$ cat src/rtl/instruction_fetch_unit.sv
// instruction_fetch_unit: prefetching front end with a latency-1 imem, a small FIFO and epoch-based redirect flush.
module instruction_fetch_unit #(
  parameter int ADDR_W = 8,
  parameter int INSTR_W = 9,
  parameter int DEPTH = 4,
  parameter logic [ADDR_W-1:0] RESET_PC = '0
) (
  input  logic               clk,
  input  logic               rst_n,
  output logic               imem_req_o,
  output logic [ADDR_W-1:0]  imem_addr_o,
  input  logic [INSTR_W-1:0] imem_rdata_i,
  input  logic               redirect_i,
  input  logic [ADDR_W-1:0]  redirect_target_i,
  output logic               out_valid_o,
  input  logic               out_ready_i,
  output logic [INSTR_W-1:0] out_instr_o,
  output logic [ADDR_W-1:0]  out_pc_o,
  output logic [$clog2(DEPTH+1)-1:0] fifo_count_o
);
  localparam int CW = $clog2(DEPTH+1);
  localparam int PW = $clog2(DEPTH);
  logic [ADDR_W-1:0] pc_q, pc_d, ipc_q;
  logic req_q, req_d, inf_q, iep_q, ep_q, push, pop;
  logic [PW-1:0] rd_q, wr_q;
  logic [CW-1:0] cnt_q, cnt_d;
  logic [INSTR_W-1:0] ins_q [DEPTH];
  logic [ADDR_W-1:0] pcs_q [DEPTH];
  always_comb begin
    pop = (cnt_q != '0) && out_ready_i;
    push = inf_q && (iep_q == ep_q) && !redirect_i;
    cnt_d = redirect_i ? '0 : cnt_q + CW'(push) - CW'(pop);
    // the request issued this cycle becomes in-flight at the edge, so it counts against free slots
    req_d = ({1'b0, cnt_d} + (CW+1)'(req_q)) < (CW+1)'(DEPTH);
    pc_d = redirect_i ? redirect_target_i : pc_q + ADDR_W'(req_q);
  end
  always_ff @(posedge clk or negedge rst_n) begin
    if (!rst_n) begin
      pc_q <= RESET_PC;
      ipc_q <= '0;
      req_q <= 1'b0;
      inf_q <= 1'b0;
      iep_q <= 1'b0;
      ep_q <= 1'b0;
      rd_q <= '0;
      wr_q <= '0;
      cnt_q <= '0;
      for (int i = 0; i < DEPTH; i++) begin
        ins_q[i] <= '0;
        pcs_q[i] <= '0;
      end
    end else begin
      pc_q <= pc_d;
      req_q <= req_d;
      cnt_q <= cnt_d;
      inf_q <= req_q;
      ipc_q <= pc_q;
      iep_q <= ep_q;
      ep_q <= ep_q ^ redirect_i;
      rd_q <= redirect_i ? '0 : rd_q + PW'(pop);
      wr_q <= redirect_i ? '0 : wr_q + PW'(push);
      if (push) begin
        ins_q[wr_q] <= imem_rdata_i;
        pcs_q[wr_q] <= ipc_q;
      end
    end
  end
  assign imem_req_o = req_q;
  assign imem_addr_o = req_q ? pc_q : '0;
  assign out_valid_o = cnt_q != '0;
  assign out_instr_o = ins_q[rd_q];
  assign out_pc_o = pcs_q[rd_q];
  assign fifo_count_o = cnt_q;
endmodule

$ cat config.mk
export PLATFORM = ihp-sg13g2
export DESIGN_NAME = instruction_fetch_unit
export DESIGN_NICKNAME = d
export VERILOG_FILES = /design/src/rtl/instruction_fetch_unit.sv
export SDC_FILE = /design/constraint.sdc
export NUM_CORES = 1
export LEC_CHECK = 0
export ABC_AREA = 1
export BUFFER_PORTS_ARGS = -buffer_cell sg13g2_buf_1
export CORE_MARGIN = 22
export CORE_UTILIZATION = 35
export CTS_CLUSTER_DIAMETER = 60
export DETAILED_ROUTE_END_ITERATION = 7
export SLEW_MARGIN = 30
export SYNTH_ARGS = -nofsm -noshare
export SYNTH_HDL_FRONTEND = slang
export SYNTH_SLANG_ARGS = --single-unit
$ cat constraint.sdc
create_clock -name clk -period 1.3 [get_ports clk]
set_input_delay 0.065 -clock clk [delete_from_list [all_inputs] [get_ports clk]]
set_output_delay 0.065 -clock clk [all_outputs]
set_load 0.05 [all_outputs]
==> flow_summary.rst, run 1 <==
.. list-table::
   :header-rows: 1

   * - Metric
     - Value
   * - Run status
     - finished, violations left
   * - Violations in the final reports
     - fanout limit
   * - Insertion delay of the later-clocked pin in the worst-skew pair
     - 0.29 ns
   * - Crit path required time
     - 1.47 ns
   * - Power density over the cells
     - 1280 nW/um^2
   * - Port Buf Inserts
     - 50
   * - Die area
     - 37200 um^2
   * - Slew at the pin with the worst max-slew slack
     - 0.228 ns
   * - CTS tree
     - built
   * - Placeable core region
     - 21900 um^2
   * - Dominant cell type by area after synthesis
     - sg13g2_dfrbpq_1
   * - Post-placement cell count
     - 460
   * - Endpoints failing hold
     - 0
   * - Post-placement worst setup slack
     - 0.123 ns
   * - WL per Instance
     - 28.3 um
   * - Final WL
     - 13900 um
   * - Flop and latch count out of synthesis
     - 95
   * - Number of vias per cell
     - 6.21
   * - Post-synthesis average cell area
     - 20.8 um^2
   * - Most instantiated cells after synthesis
     - 95 x sg13g2_dfrbpq_1, 60 x sg13g2_nand2_1, 54 x sg13g2_mux2_1
   * - Most common cell in the synthesized netlist
     - sg13g2_dfrbpq_1
   * - First-pass GRT wire length
     - 21700 um
   * - Final estimated routing congestion in global placement
     - 0.503
   * - Number of CTS-inserted buffers
     - 17
   * - Count of placed standard cells in the final layout, fillers left out
     - 491
   * - Worst vdd ir
     - 15400 uV
   * - Number of detailed-routing iterations run before antenna repair
     - 4
   * - Gate Count Post-Synth
     - 373
   * - Share of layout cells above drive strength 1
     - 0.171
   * - Horiz. Die Dim
     - 193 um
   * - Half-perimeter wire length of the detailed placement result
     - 10600 um
   * - Die span in y
     - 193 um
   * - CP Launch Type
     - flip-flop
   * - Synth top area cells
     - sg13g2_dfrbpq_1 60%, sg13g2_mux2_1 13%, sg13g2_nand2_1 5.6%
   * - Critical path cell sequence
     - xnor2_1 -> nand3_1 -> nor2_2 -> buf_1 -> mux2_2
   * - Number of top-level pins
     - 51
   * - Tap cell count
     - 0
   * - Area occupied by registers
     - 4660 um^2
   * - Buffer cell driving the clock tree root
     - sg13g2_buf_8
   * - Placement row count
     - 39
   * - GRT Total Usage
     - 0.0516
   * - Max-cap viol count
     - 0
   * - Grt total ovfl
     - 0
   * - Remaining DRCs
     - 0
   * - Combined area of all synthesized cells
     - 7760 um^2
   * - Total Nets Final
     - 513
   * - Final TNS setup
     - 0 ns
   * - Total power
     - 0.0123 W
   * - Area fraction of the dominant cell type after synthesis
     - 0.600
   * - Slowest library cell on the worst path
     - sg13g2_dfrbpq_1
   * - Crit path largest cell delay
     - 0.21 ns
   * - Post-route worst setup slack
     - 0.0853 ns
   * - Synth unique cells
     - 23
   * - Clock period minus worst slack
     - 1.21 ns
   * - Hold/Removal Path Class
     - input port to flip-flop
   * - Post-Synthesis Net Count
     - 394
   * - Part of the Yosys area used for sequential elements
     - 0.600
   * - Max-fanout violation count
     - 1
   * - Synth-to-Final Area Change
     - 24.1%
   * - Arrival time at the worst endpoint
     - 1.38 ns
   * - Clock Sink Count
     - 95
   * - Max transition margin
     - 0.909
   * - Final number of setup-violating endpoints
     - 0
   * - Vias in the first global route
     - 3345
   * - Clock Tree Buf Depth
     - 2
   * - Multi-input gate area
     - 2770 um^2
   * - Category of the most critical setup path
     - flip-flop to flip-flop
   * - CTS clk-pin slew, worst paths
     - 0.03 ns
   * - Number of antenna violations at the first check in global routing
     - 0
   * - Fin Clk Skew
     - 0.00762 ns
   * - Sort of element at the end of the critical path
     - flip-flop
   * - Starting Density
     - 0.354
   * - Starting DRT DRC Count
     - 150
   * - Max Freq
     - 0.823 GHz
   * - Remaining antenna violation count
     - 0
   * - Count of fill cells added during filler insertion
     - 1271
   * - Htree depth
     - 4
   * - Fin crit share
     - 0.934
   * - Leakage power
     - 843 nW
   * - Critical path fanouts, max
     - 5
   * - Number of pins with negative max-slew slack in the final report
     - 0
   * - YS warnings
     - 1
   * - Ant diodes
     - 0
   * - Smallest hold slack
     - 0.0169 ns
   * - Most used flip-flop cell after synthesis
     - sg13g2_dfrbpq_1
   * - Number of vias after detailed routing
     - 3051
   * - Maximum number of pins on one net before global-route repair
     - 17
-- report_power, final --
part	total [W]	switching (W)	internal, W
clock	0.00268	0.000840	0.00184
combinational	0.00382	0.00199	0.00183
sequential	0.00578	0.000391	0.00539
-- metrics by stage --
stage               area (um^2)   util
floorplan                  7760      -
global placement           8620  0.393
detailed placement         8620  0.393
CTS                        9570  0.436
global route               9630  0.439
finish                     9630  0.439
-- cells by family (layout without fill, tap and decap cells) --
family	after synthesis	in the layout	share of synthesized area
AND/OR/NAND/NOR	102	102	0.105
flip-flops	95	95	0.600
multiplexers	68	68	0.162
AO/OA/AOI/OAI	62	62	0.0773
buffers and inverters	40	158	0.0440
XOR/XNOR	6	6	0.0112
-- flip-flops by register name, summed over array words and instances, names as in the netlist --
signal        count
rd_q              2
ins_q            36
inf_q             1
pcs_q            32
pc_q              8
ep_q              1
wr_q              2
iep_q             1
fifo_count_o      3
ipc_q             8
imem_req_o        1
-- cell type report --
type                       count  area share
timing repair buffer         118       0.137
inverter                      22      0.0134
clock inverter                 1    0.000565
multi-input combinational    238       0.288
sequential                    95       0.484
clock buffer                  17      0.0778
-- per-layer routing --
metal | wire length [um] | part of all wire | track usage | up-vias
Metal1 | - | - | - | 1588
Metal2 | 7000 | 0.50 | 0.121 | 1401
Metal3 | 6540 | 0.47 | 0.0888 | 62
Metal4 | 367 | 0.026 | 0.000367 | 0
Metal5 | 0 | 0 | 0 | -
-- worst max-delay path, delay by kind of cell (launching register included) --
| family | cells | cell delay [ns] |
|---|---|---|
| buf+inv | 1 | 0.19 |
| simple gates | 2 | 0.35 |
| xor+xnor | 1 | 0.13 |
| flops | 1 | 0.21 |
| mux | 1 | 0.21 |
-- worst paths after layout --
| check | start | end | slack, ns | cells past startpoint |
|---|---|---|---|---|
| min in group asynchronous | rst_n | ins_q[1] | 0.11 | 1 |
| worst max-delay path | ep_q | pcs_q[31] | 0.09 | 5 |
| worst max register to register | ep_q | pcs_q[31] | 0.09 | 5 |
| max in group asynchronous | rst_n | pcs_q[17] | 0.75 | 3 |
| worst min register to register | pc_q[5] | ipc_q[5] | 0.22 | 0 |
| worst min-delay path | imem_rdata_i[4] | ins_q[4] | 0.02 | 2 |
-- placed cells by master (no fill, tap or decap), types with 3 or more instances in the layout --
cell type	instances
sg13g2_nand2_1	59
sg13g2_buf_4	7
sg13g2_xor2_1	3
sg13g2_mux2_2	14
sg13g2_buf_16	16
sg13g2_nor2b_1	3
sg13g2_nor2_1	14
sg13g2_nand3_1	5
sg13g2_a21oi_1	37
sg13g2_nor2_2	5
sg13g2_buf_1	71
sg13g2_nand2_2	5
sg13g2_inv_1	20
sg13g2_xnor2_1	3
sg13g2_buf_2	11
sg13g2_o21ai_1	6
sg13g2_nor2b_2	3
sg13g2_nand2b_1	4
sg13g2_nor3_1	4
sg13g2_dlygate4sd3_1	11
sg13g2_dfrbpq_1	94
sg13g2_a22oi_1	17
sg13g2_mux2_1	54
sg13g2_buf_8	19
-- timing repair --
item | 4_1_cts | 5_1_grt
hold buffers | 11 | 0
resized for setup | 7 | 10
setup buffers | 0 | 2
endpoints found under the setup margin | 17 | 23
pin swaps | 1 | 3
endpoints found under the hold margin | 15 | 0
Power figures use the tool's default switching activity.
==> run 2, diff against run 1 <==
- ABC_AREA: 1 -> default
==> flow_summary.rst, run 2 <==
.. list-table::
   :header-rows: 1

   * - Metric
     - Value
   * - Run status
     - finished, violations left
   * - Violations in the final reports
     - fanout limit
   * - Metal4 WL post-DR
     - 34 um (-91%)
   * - Endpoints failing hold
     - 0 (unchanged)
   * - Crit path largest cell delay
     - 0.20 ns (about the same)
   * - Leading cell types in the layout, fill and taps excluded
     - 95 x sg13g2_dfrbpq_1, 65 x sg13g2_buf_1, 54 x sg13g2_mux2_1
   * - First-pass GRT wire length
     - 19100 um (-12%)
   * - Dominant cell type by area after synthesis
     - sg13g2_dfrbpq_1
   * - Critical path fanouts, max
     - 6 (+1)
   * - Number of top-level pins
     - 51 (unchanged)
   * - Grt total ovfl
     - 0 (unchanged)
   * - Crit path required time
     - 1.47 ns (about the same)
   * - Max-fanout violation count
     - 1 (unchanged)
   * - Slew at the pin with the worst max-slew slack
     - 0.243 ns (+0.0148 ns)
   * - Number of vias after detailed routing
     - 2466 (-19%)
   * - CTS tree
     - built
   * - CTS clk-pin slew, worst paths
     - 0.03 ns (about the same)
   * - Insertion delay of the later-clocked pin in the worst-skew pair
     - 0.29 ns (about the same)
   * - Die span in y
     - 191 um (-1.1%)
   * - Final estimated routing congestion in global placement
     - 0.525 (+4.4%)
   * - Share of layout cells above drive strength 1
     - 0.179 (+0.00795)
   * - Number of CTS-inserted buffers
     - 17 (unchanged)
   * - Most common cell in the synthesized netlist
     - sg13g2_dfrbpq_1
   * - Sort of element at the end of the critical path
     - flip-flop
   * - Ant diodes
     - 0 (unchanged)
   * - Number of vias per cell
     - 6.31 (+1.5%)
   * - Hold/Removal Path Class
     - input port to flip-flop
   * - WL per Instance
     - 31.4 um (+11%)
   * - Smallest hold slack
     - 0.0174 ns (+0.000455 ns)
   * - Die area
     - 36400 um^2 (-2.2%)
   * - Endpoint of the most critical register-to-register path
     - fifo_count_o[1]
   * - Number of flip-flops in the largest register
     - 36 (unchanged)
   * - Final number of setup-violating endpoints
     - 0 (unchanged)
   * - Fin area
     - 9410 um^2 (-2.3%)
   * - Starting Density
     - 0.359 (+0.00491)
   * - Reg2reg setup slack
     - 0.09 ns (about the same)
   * - Vias in the first global route
     - 2796 (-16%)
   * - Post-Synthesis Net Count
     - 295 (-25%)
   * - Combined area of all synthesized cells
     - 7540 um^2 (-2.8%)
   * - Worst vdd ir
     - 10300 uV (-33%)
   * - Clock period minus worst slack
     - 1.21 ns (-0.00560 ns)
   * - Arrival time at the worst endpoint
     - 1.38 ns (about the same)
   * - Area occupied by registers
     - 4650 um^2 (about the same)
   * - Instance area after placement
     - 8360 um^2 (-3.0%)
   * - Kind of cell adding the most delay to the critical path
     - simple AND/OR/NAND/NOR gates
   * - Part of the Yosys area used for sequential elements
     - 0.617 (+0.0173)
   * - Top routing layer in use
     - Metal4
   * - Synth-to-Final Area Change
     - 24.8%
   * - Post-synthesis average cell area
     - 27.5 um^2 (+32%)
   * - Synth unique cells
     - 30 (+30%)
   * - Htree depth
     - 4 (unchanged)
   * - Total Nets Final
     - 413 (-19%)
   * - Sum of buffers and inverters on the critical path
     - 1 (unchanged)
   * - Placement row count
     - 38 (-2.6%)
   * - Maximum number of pins on one net before global-route repair
     - 17 (unchanged)
   * - Final WL
     - 12300 um (-12%)
   * - Category of the most critical setup path
     - flip-flop to flip-flop
   * - HP Start
     - imem_rdata_i[0]
   * - Remaining antenna violation count
     - 0 (unchanged)
   * - Number of pins with negative max-slew slack in the final report
     - 0 (unchanged)
   * - Tap cell count
     - 0 (unchanged)
   * - Max Freq
     - 0.827 GHz (+0.46%)
   * - Fin crit share
     - 0.930 (-0.00431)
   * - Most instantiated cells after synthesis
     - 95 x sg13g2_dfrbpq_1, 54 x sg13g2_mux2_1, 17 x sg13g2_mux4_1
   * - Max-cap viol count
     - 0 (unchanged)
   * - Clock Sink Count
     - 95 (unchanged)
   * - Worst Hold Depth
     - 2 (unchanged)
   * - Final TNS setup
     - 0 ns (unchanged)
   * - Critical path cell sequence
     - xor2_1 -> nor3_2 -> buf_2 -> mux2_2 -> a22oi_1 -> nor2b_1
   * - Slowest library cell on the worst path
     - sg13g2_dfrbpq_1
   * - Terminating pin of the worst hold path
     - ins_q[27]
   * - Leading cell type in the layout, fill and taps excluded
     - sg13g2_dfrbpq_1
   * - Number of antenna violations at the first check in global routing
     - 0 (unchanged)
   * - Port Buf Inserts
     - 50 (unchanged)
   * - Leakage power
     - 814 nW (-3.4%)
   * - Starting DRT DRC Count
     - 85 (-43%)
   * - Horiz. Die Dim
     - 191 um (-1.1%)
   * - Gate Count Post-Synth
     - 274 (-27%)
   * - Sum of routed wire segments on Metal2
     - 6330 um (-9.5%)
   * - Multi-input gate area
     - 2700 um^2 (-2.6%)
   * - Buffer cell driving the clock tree root
     - sg13g2_buf_8
   * - Fin Clk Skew
     - 0.00526 ns (-0.00236 ns)
   * - GRT Total Usage
     - 0.0474 (-0.00428)
   * - Most used flip-flop cell after synthesis
     - sg13g2_dfrbpq_1
   * - Unrepaired setup endpoints after global routing
     - false
   * - Remaining DRCs
     - 0 (unchanged)
   * - Flop and latch count out of synthesis
     - 95 (unchanged)
   * - YS warnings
     - 1 (unchanged)
   * - Area fraction of the dominant cell type after synthesis
     - 0.617 (+0.0173)
   * - Largest register by flop count
     - ins_q
   * - Half-perimeter wire length of the detailed placement result
     - 9370 um (-12%)
   * - Power density over the cells
     - 1230 nW/um^2 (-3.4%)
   * - Max transition margin
     - 0.903 (-0.00592)
   * - Number of detailed-routing iterations run before antenna repair
     - 4 (unchanged)
   * - CP Launch Type
     - flip-flop
   * - Metal3 layer wire length in the routed design
     - 5910 um (-9.7%)
   * - Clock Tree Buf Depth
     - 2 (unchanged)
   * - R2R Path Start
     - ep_q
   * - Placeable core region
     - 21000 um^2 (-4.1%)
   * - Synth top area cells
     - sg13g2_dfrbpq_1 62%, sg13g2_mux2_1 13%, sg13g2_mux4_1 8.6%
   * - Depth of the worst register-to-register path
     - 6 (+1)
   * - Regs by FF count
     - ins_q: 36 flops, pcs_q: 32 flops
   * - Count of fill cells added during filler insertion
     - 1135 (-11%)
-- run 2: stage by stage --
step	setup slack [ns]	power [W]	util	std cells
final	0.0909	0.0116	0.448	391
after global routing	0.00476	0.0120	0.448	391
after CTS	0.0233	0.0117	0.446	389
after detailed placement	0.0509	0.00896	0.398	355
after global placement	0.100	0.00890	0.398	355
after floorplan	0.0110	0.00781	-	274
-- run 2: metal layers --
metal / vias up / track usage
Metal5: - / 0
Metal4: 0 / 0
Metal3: 12 / 0.0810
Metal2: 1138 / 0.112
Metal1: 1316 / -
-- run 2: how the worst max path moves through the flow --
stage	start	to	slack, ns	cells past startpoint
6_report	ep_q	fifo_count_o[1]	0.09	6
5_1_grt	ep_q	fifo_count_o[1]	0.005	6
4_1_cts	ep_q	fifo_count_o[1]	0.02	6
3_5_place_dp	ep_q	fifo_count_o[1]	0.05	6
3_3_place_gp	ep_q	fifo_count_o[1]	0.10	6
2_1_floorplan	imem_req_o	pc_q[7]	0.01	6
-- run 2: final cells by class --
| class | count | share of cell area |
|---|---|---|
| Sequential cell | 95 | 0.495 |
| Multi-Input combinational cell | 161 | 0.287 |
| Timing Repair Buffer | 112 | 0.136 |
| Clock buffer | 17 | 0.0796 |
| Inverter | 5 | 0.00289 |
| Clock inverter | 1 | 0.000578 |
-- run 2: kinds of logic after synthesis --
logic type / synth area share
AO/OA/AOI/OAI: 0.0183
flip-flops: 0.617
buffers and inverters: 0.0253
AND/OR/NAND/NOR: 0.0544
XOR/XNOR: 0.0269
multiplexers: 0.258
-- run 2: what timing repair did --
action / 4_1_cts / 5_1_grt
setup buffers: 0 / 2
hold buffers: 16 / 0
gates resized for setup: 1 / 4
pin swaps: 0 / 1
hold endpoints to repair: 31 / 0
setup endpoints to repair: 4 / 15
-- run 2: where the power goes --
group	switching [W]	internal, W
clock network	0.000840	0.00184
registers	0.000372	0.00535
logic	0.00142	0.00177
total	0.00263	0.00896
==> run 3, diff against run 2 <==
- CELL_PAD_IN_SITES_DETAIL_PLACEMENT: default -> 1
- CELL_PAD_IN_SITES_GLOBAL_PLACEMENT: default -> 1
- PLACE_DENSITY_LB_ADDON: default -> 0.1
==> flow_summary.rst, run 3 (synthesis gave the netlist of run 2 again) <==
.. list-table::
   :header-rows: 1

   * - Metric
     - Value
   * - Hold/Removal Path Class
     - input port to flip-flop
   * - Slew at the pin with the worst max-slew slack
     - 0.265 ns (+0.0224 ns)
   * - Number of detailed-routing iterations run before antenna repair
     - 4 (unchanged)
   * - Share of layout cells above drive strength 1
     - 0.182 (+0.00326)
   * - Insertion delay of the later-clocked pin in the worst-skew pair
     - 0.30 ns (about the same)
   * - Number of flip-flops in the largest register
     - 36 (unchanged)
   * - Count of fill cells added during filler insertion
     - 1266 (+12%)
   * - Clock period minus worst slack
     - 1.21 ns (-0.00377 ns)
   * - Horiz. Die Dim
     - 191 um (unchanged)
   * - Kind of cell adding the most delay to the critical path
     - buffers and inverters
   * - Tap cell count
     - 0 (unchanged)
   * - Fin crit share
     - 0.927 (-0.00290)
   * - Largest register by flop count
     - ins_q
   * - First-pass GRT wire length
     - 19200 um (+0.72%)
   * - Critical path fanouts, max
     - 7 (+1)
   * - Starting Density
     - 0.359 (unchanged)
   * - Number of CTS-inserted buffers
     - 17 (unchanged)
   * - Max-fanout violation count
     - 1 (unchanged)
   * - Number of antenna violations at the first check in global routing
     - 0 (unchanged)
   * - CP dominant cell by count
     - sg13g2_buf_8
   * - Half-perimeter wire length of the detailed placement result
     - 9450 um (+0.89%)
   * - Grt total ovfl
     - 0 (unchanged)
   * - Area occupied by registers
     - 4660 um^2 (about the same)
   * - Clock Sink Count
     - 95 (unchanged)
   * - Endpoints failing hold
     - 0 (unchanged)
   * - Remaining DRCs
     - 0 (unchanged)
   * - Multi-input gate area
     - 2710 um^2 (+0.27%)
   * - Reg2reg setup slack
     - 0.11 ns (+0.02 ns)
   * - CP Launch Type
     - flip-flop
   * - Die area
     - 36400 um^2 (unchanged)
   * - Unrepaired setup endpoints after global routing
     - false
   * - Max Freq
     - 0.830 GHz (+0.31%)
   * - Final TNS setup
     - 0 ns (unchanged)
   * - Number of pins with negative max-slew slack in the final report
     - 0 (unchanged)
   * - Vias in the first global route
     - 2827 (+1.1%)
   * - Fin area
     - 9280 um^2 (-1.4%)
   * - Leading cell types in the layout, fill and taps excluded
     - 94 x sg13g2_dfrbpq_1, 62 x sg13g2_buf_1, 54 x sg13g2_mux2_1
   * - Sum of buffers and inverters on the critical path
     - 3 (+2)
   * - Number of vias per cell
     - 6.28 (-0.49%)
   * - Fin Clk Skew
     - 0.00526 ns (-0.00000363 ns)
   * - WL per Instance
     - 32.6 um (+3.7%)
   * - CTS clk-pin slew, worst paths
     - 0.03 ns (about the same)
   * - Final WL
     - 12500 um (+1.9%)
   * - Port Buf Inserts
     - 50 (unchanged)
   * - Remaining antenna violation count
     - 0 (unchanged)
   * - Power density over the cells
     - 1220 nW/um^2 (-1.0%)
   * - Die span in y
     - 191 um (unchanged)
   * - Buffer cell driving the clock tree root
     - sg13g2_buf_8
   * - Crit path largest cell delay
     - 0.28 ns (+0.08 ns)
   * - Sort of element at the end of the critical path
     - output pin
   * - Placement row count
     - 38 (unchanged)
   * - Critical path cell sequence
     - buf_8 -> buf_2 -> mux4_1 -> buf_8
   * - Max transition margin
     - 0.894 (-0.00892)
   * - Category of the most critical setup path
     - flip-flop to output pin
   * - Leakage power
     - 786 nW (-3.5%)
   * - Slowest library cell on the worst path
     - sg13g2_mux4_1
   * - Run status
     - finished, violations left
   * - Placeable core region
     - 21000 um^2 (unchanged)
   * - Maximum number of pins on one net before global-route repair
     - 17 (unchanged)
   * - Regs by FF count
     - ins_q: 36 flops, pcs_q: 32 flops
   * - Instance area after placement
     - 8270 um^2 (-1.1%)
   * - Worst vdd ir
     - 10200 uV (-1.6%)
   * - GRT Total Usage
     - 0.0478 (+0.000484)
   * - Number of vias after detailed routing
     - 2410 (-2.3%)
   * - Htree depth
     - 4 (unchanged)
   * - Number of top-level pins
     - 51 (unchanged)
   * - Max-cap viol count
     - 0 (unchanged)
   * - Starting DRT DRC Count
     - 79 (-7.1%)
   * - Crit path required time
     - 1.24 ns (-0.23 ns)
   * - Final number of setup-violating endpoints
     - 0 (unchanged)
   * - Synth-to-Final Area Change
     - 23.1%
   * - Total Nets Final
     - 406 (-1.7%)
   * - Ant diodes
     - 0 (unchanged)
   * - Violations in the final reports
     - fanout limit
   * - Leading cell type in the layout, fill and taps excluded
     - sg13g2_dfrbpq_1
   * - Clock Tree Buf Depth
     - 2 (unchanged)
   * - Arrival time at the worst endpoint
     - 1.14 ns (-0.24 ns)
   * - CTS tree
     - built
   * - Final estimated routing congestion in global placement
     - 0.517 (-1.4%)
## run 3: changes by cell type in the layout (fill, tap and decap cells not counted)
cell | before | now
sg13g2_dlygate4sd3_1 | 16 | 14
sg13g2_nor3_1 | 3 | 2
sg13g2_buf_8 | 18 | 12
sg13g2_dfrbpq_1 | 95 | 94
sg13g2_dfrbpq_2 | 0 | 1
sg13g2_buf_1 | 65 | 62
sg13g2_buf_4 | 3 | 7
sg13g2_nor3_2 | 1 | 2
## run 3: cell type report
type | instances | share of cell area
Clock inverter | 1 | 0.000586
Multi-Input combinational cell | 161 | 0.291
Clock buffer | 17 | 0.0807
Inverter | 5 | 0.00293
Timing Repair Buffer | 105 | 0.123
Sequential cell | 95 | 0.502
## run 3: power breakdown
| part | internal [W] | switching [W] |
|---|---|---|
| Combinational | 0.00156 | 0.00137 |
| Sequential | 0.00535 | 0.000362 |
| Clock | 0.00184 | 0.000838 |
| Total | 0.00875 | 0.00257 |
## run 3: worst paths after layout
kind | start | endpoint | cells after the start
worst min-delay path | imem_rdata_i[0] | ins_q[18] | 2
max in group asynchronous | rst_n | iep_q | 3
worst max-delay path | rd_q[0] | out_pc_o[2] | 4
worst min register to register | pc_q[3] | ipc_q[3] | 0
worst max register to register | ep_q | ins_q[35] | 6
min in group asynchronous | rst_n | pcs_q[6] | 2
## run 3: metal layers
metal / vias up / wire length, um / global-route usage
Metal5: - / 0 / 0
Metal2: 1105 / 6420 / 0.110
Metal4: 0 / 34 / 0
Metal3: 4 / 6060 / 0.0837
Metal1: 1301 / - / -
## run 3: what timing repair did
item / 4_1_cts / 5_1_grt
pin swaps: 0 / 0
hold endpoints to repair: 20 / 2
setup buffers: 0 / 0
gates resized for setup: 2 / 8
hold buffers: 13 / 1
setup endpoints to repair: 10 / 16
## run 3: stage by stage
stage                     std cells  worst slack [ns]  utilization  power [W]  hold slack (ns)
after floorplan                 274            0.0110            -    0.00781            0.162
after CTS                       383           0.00499        0.440     0.0115          0.00216
after global placement          352            0.0982        0.393    0.00868            0.197
after detailed placement        352            0.0507        0.393    0.00870            0.200
final                           384            0.0947        0.441     0.0113           0.0132
after global routing            384           0.00250        0.441     0.0118          0.00673
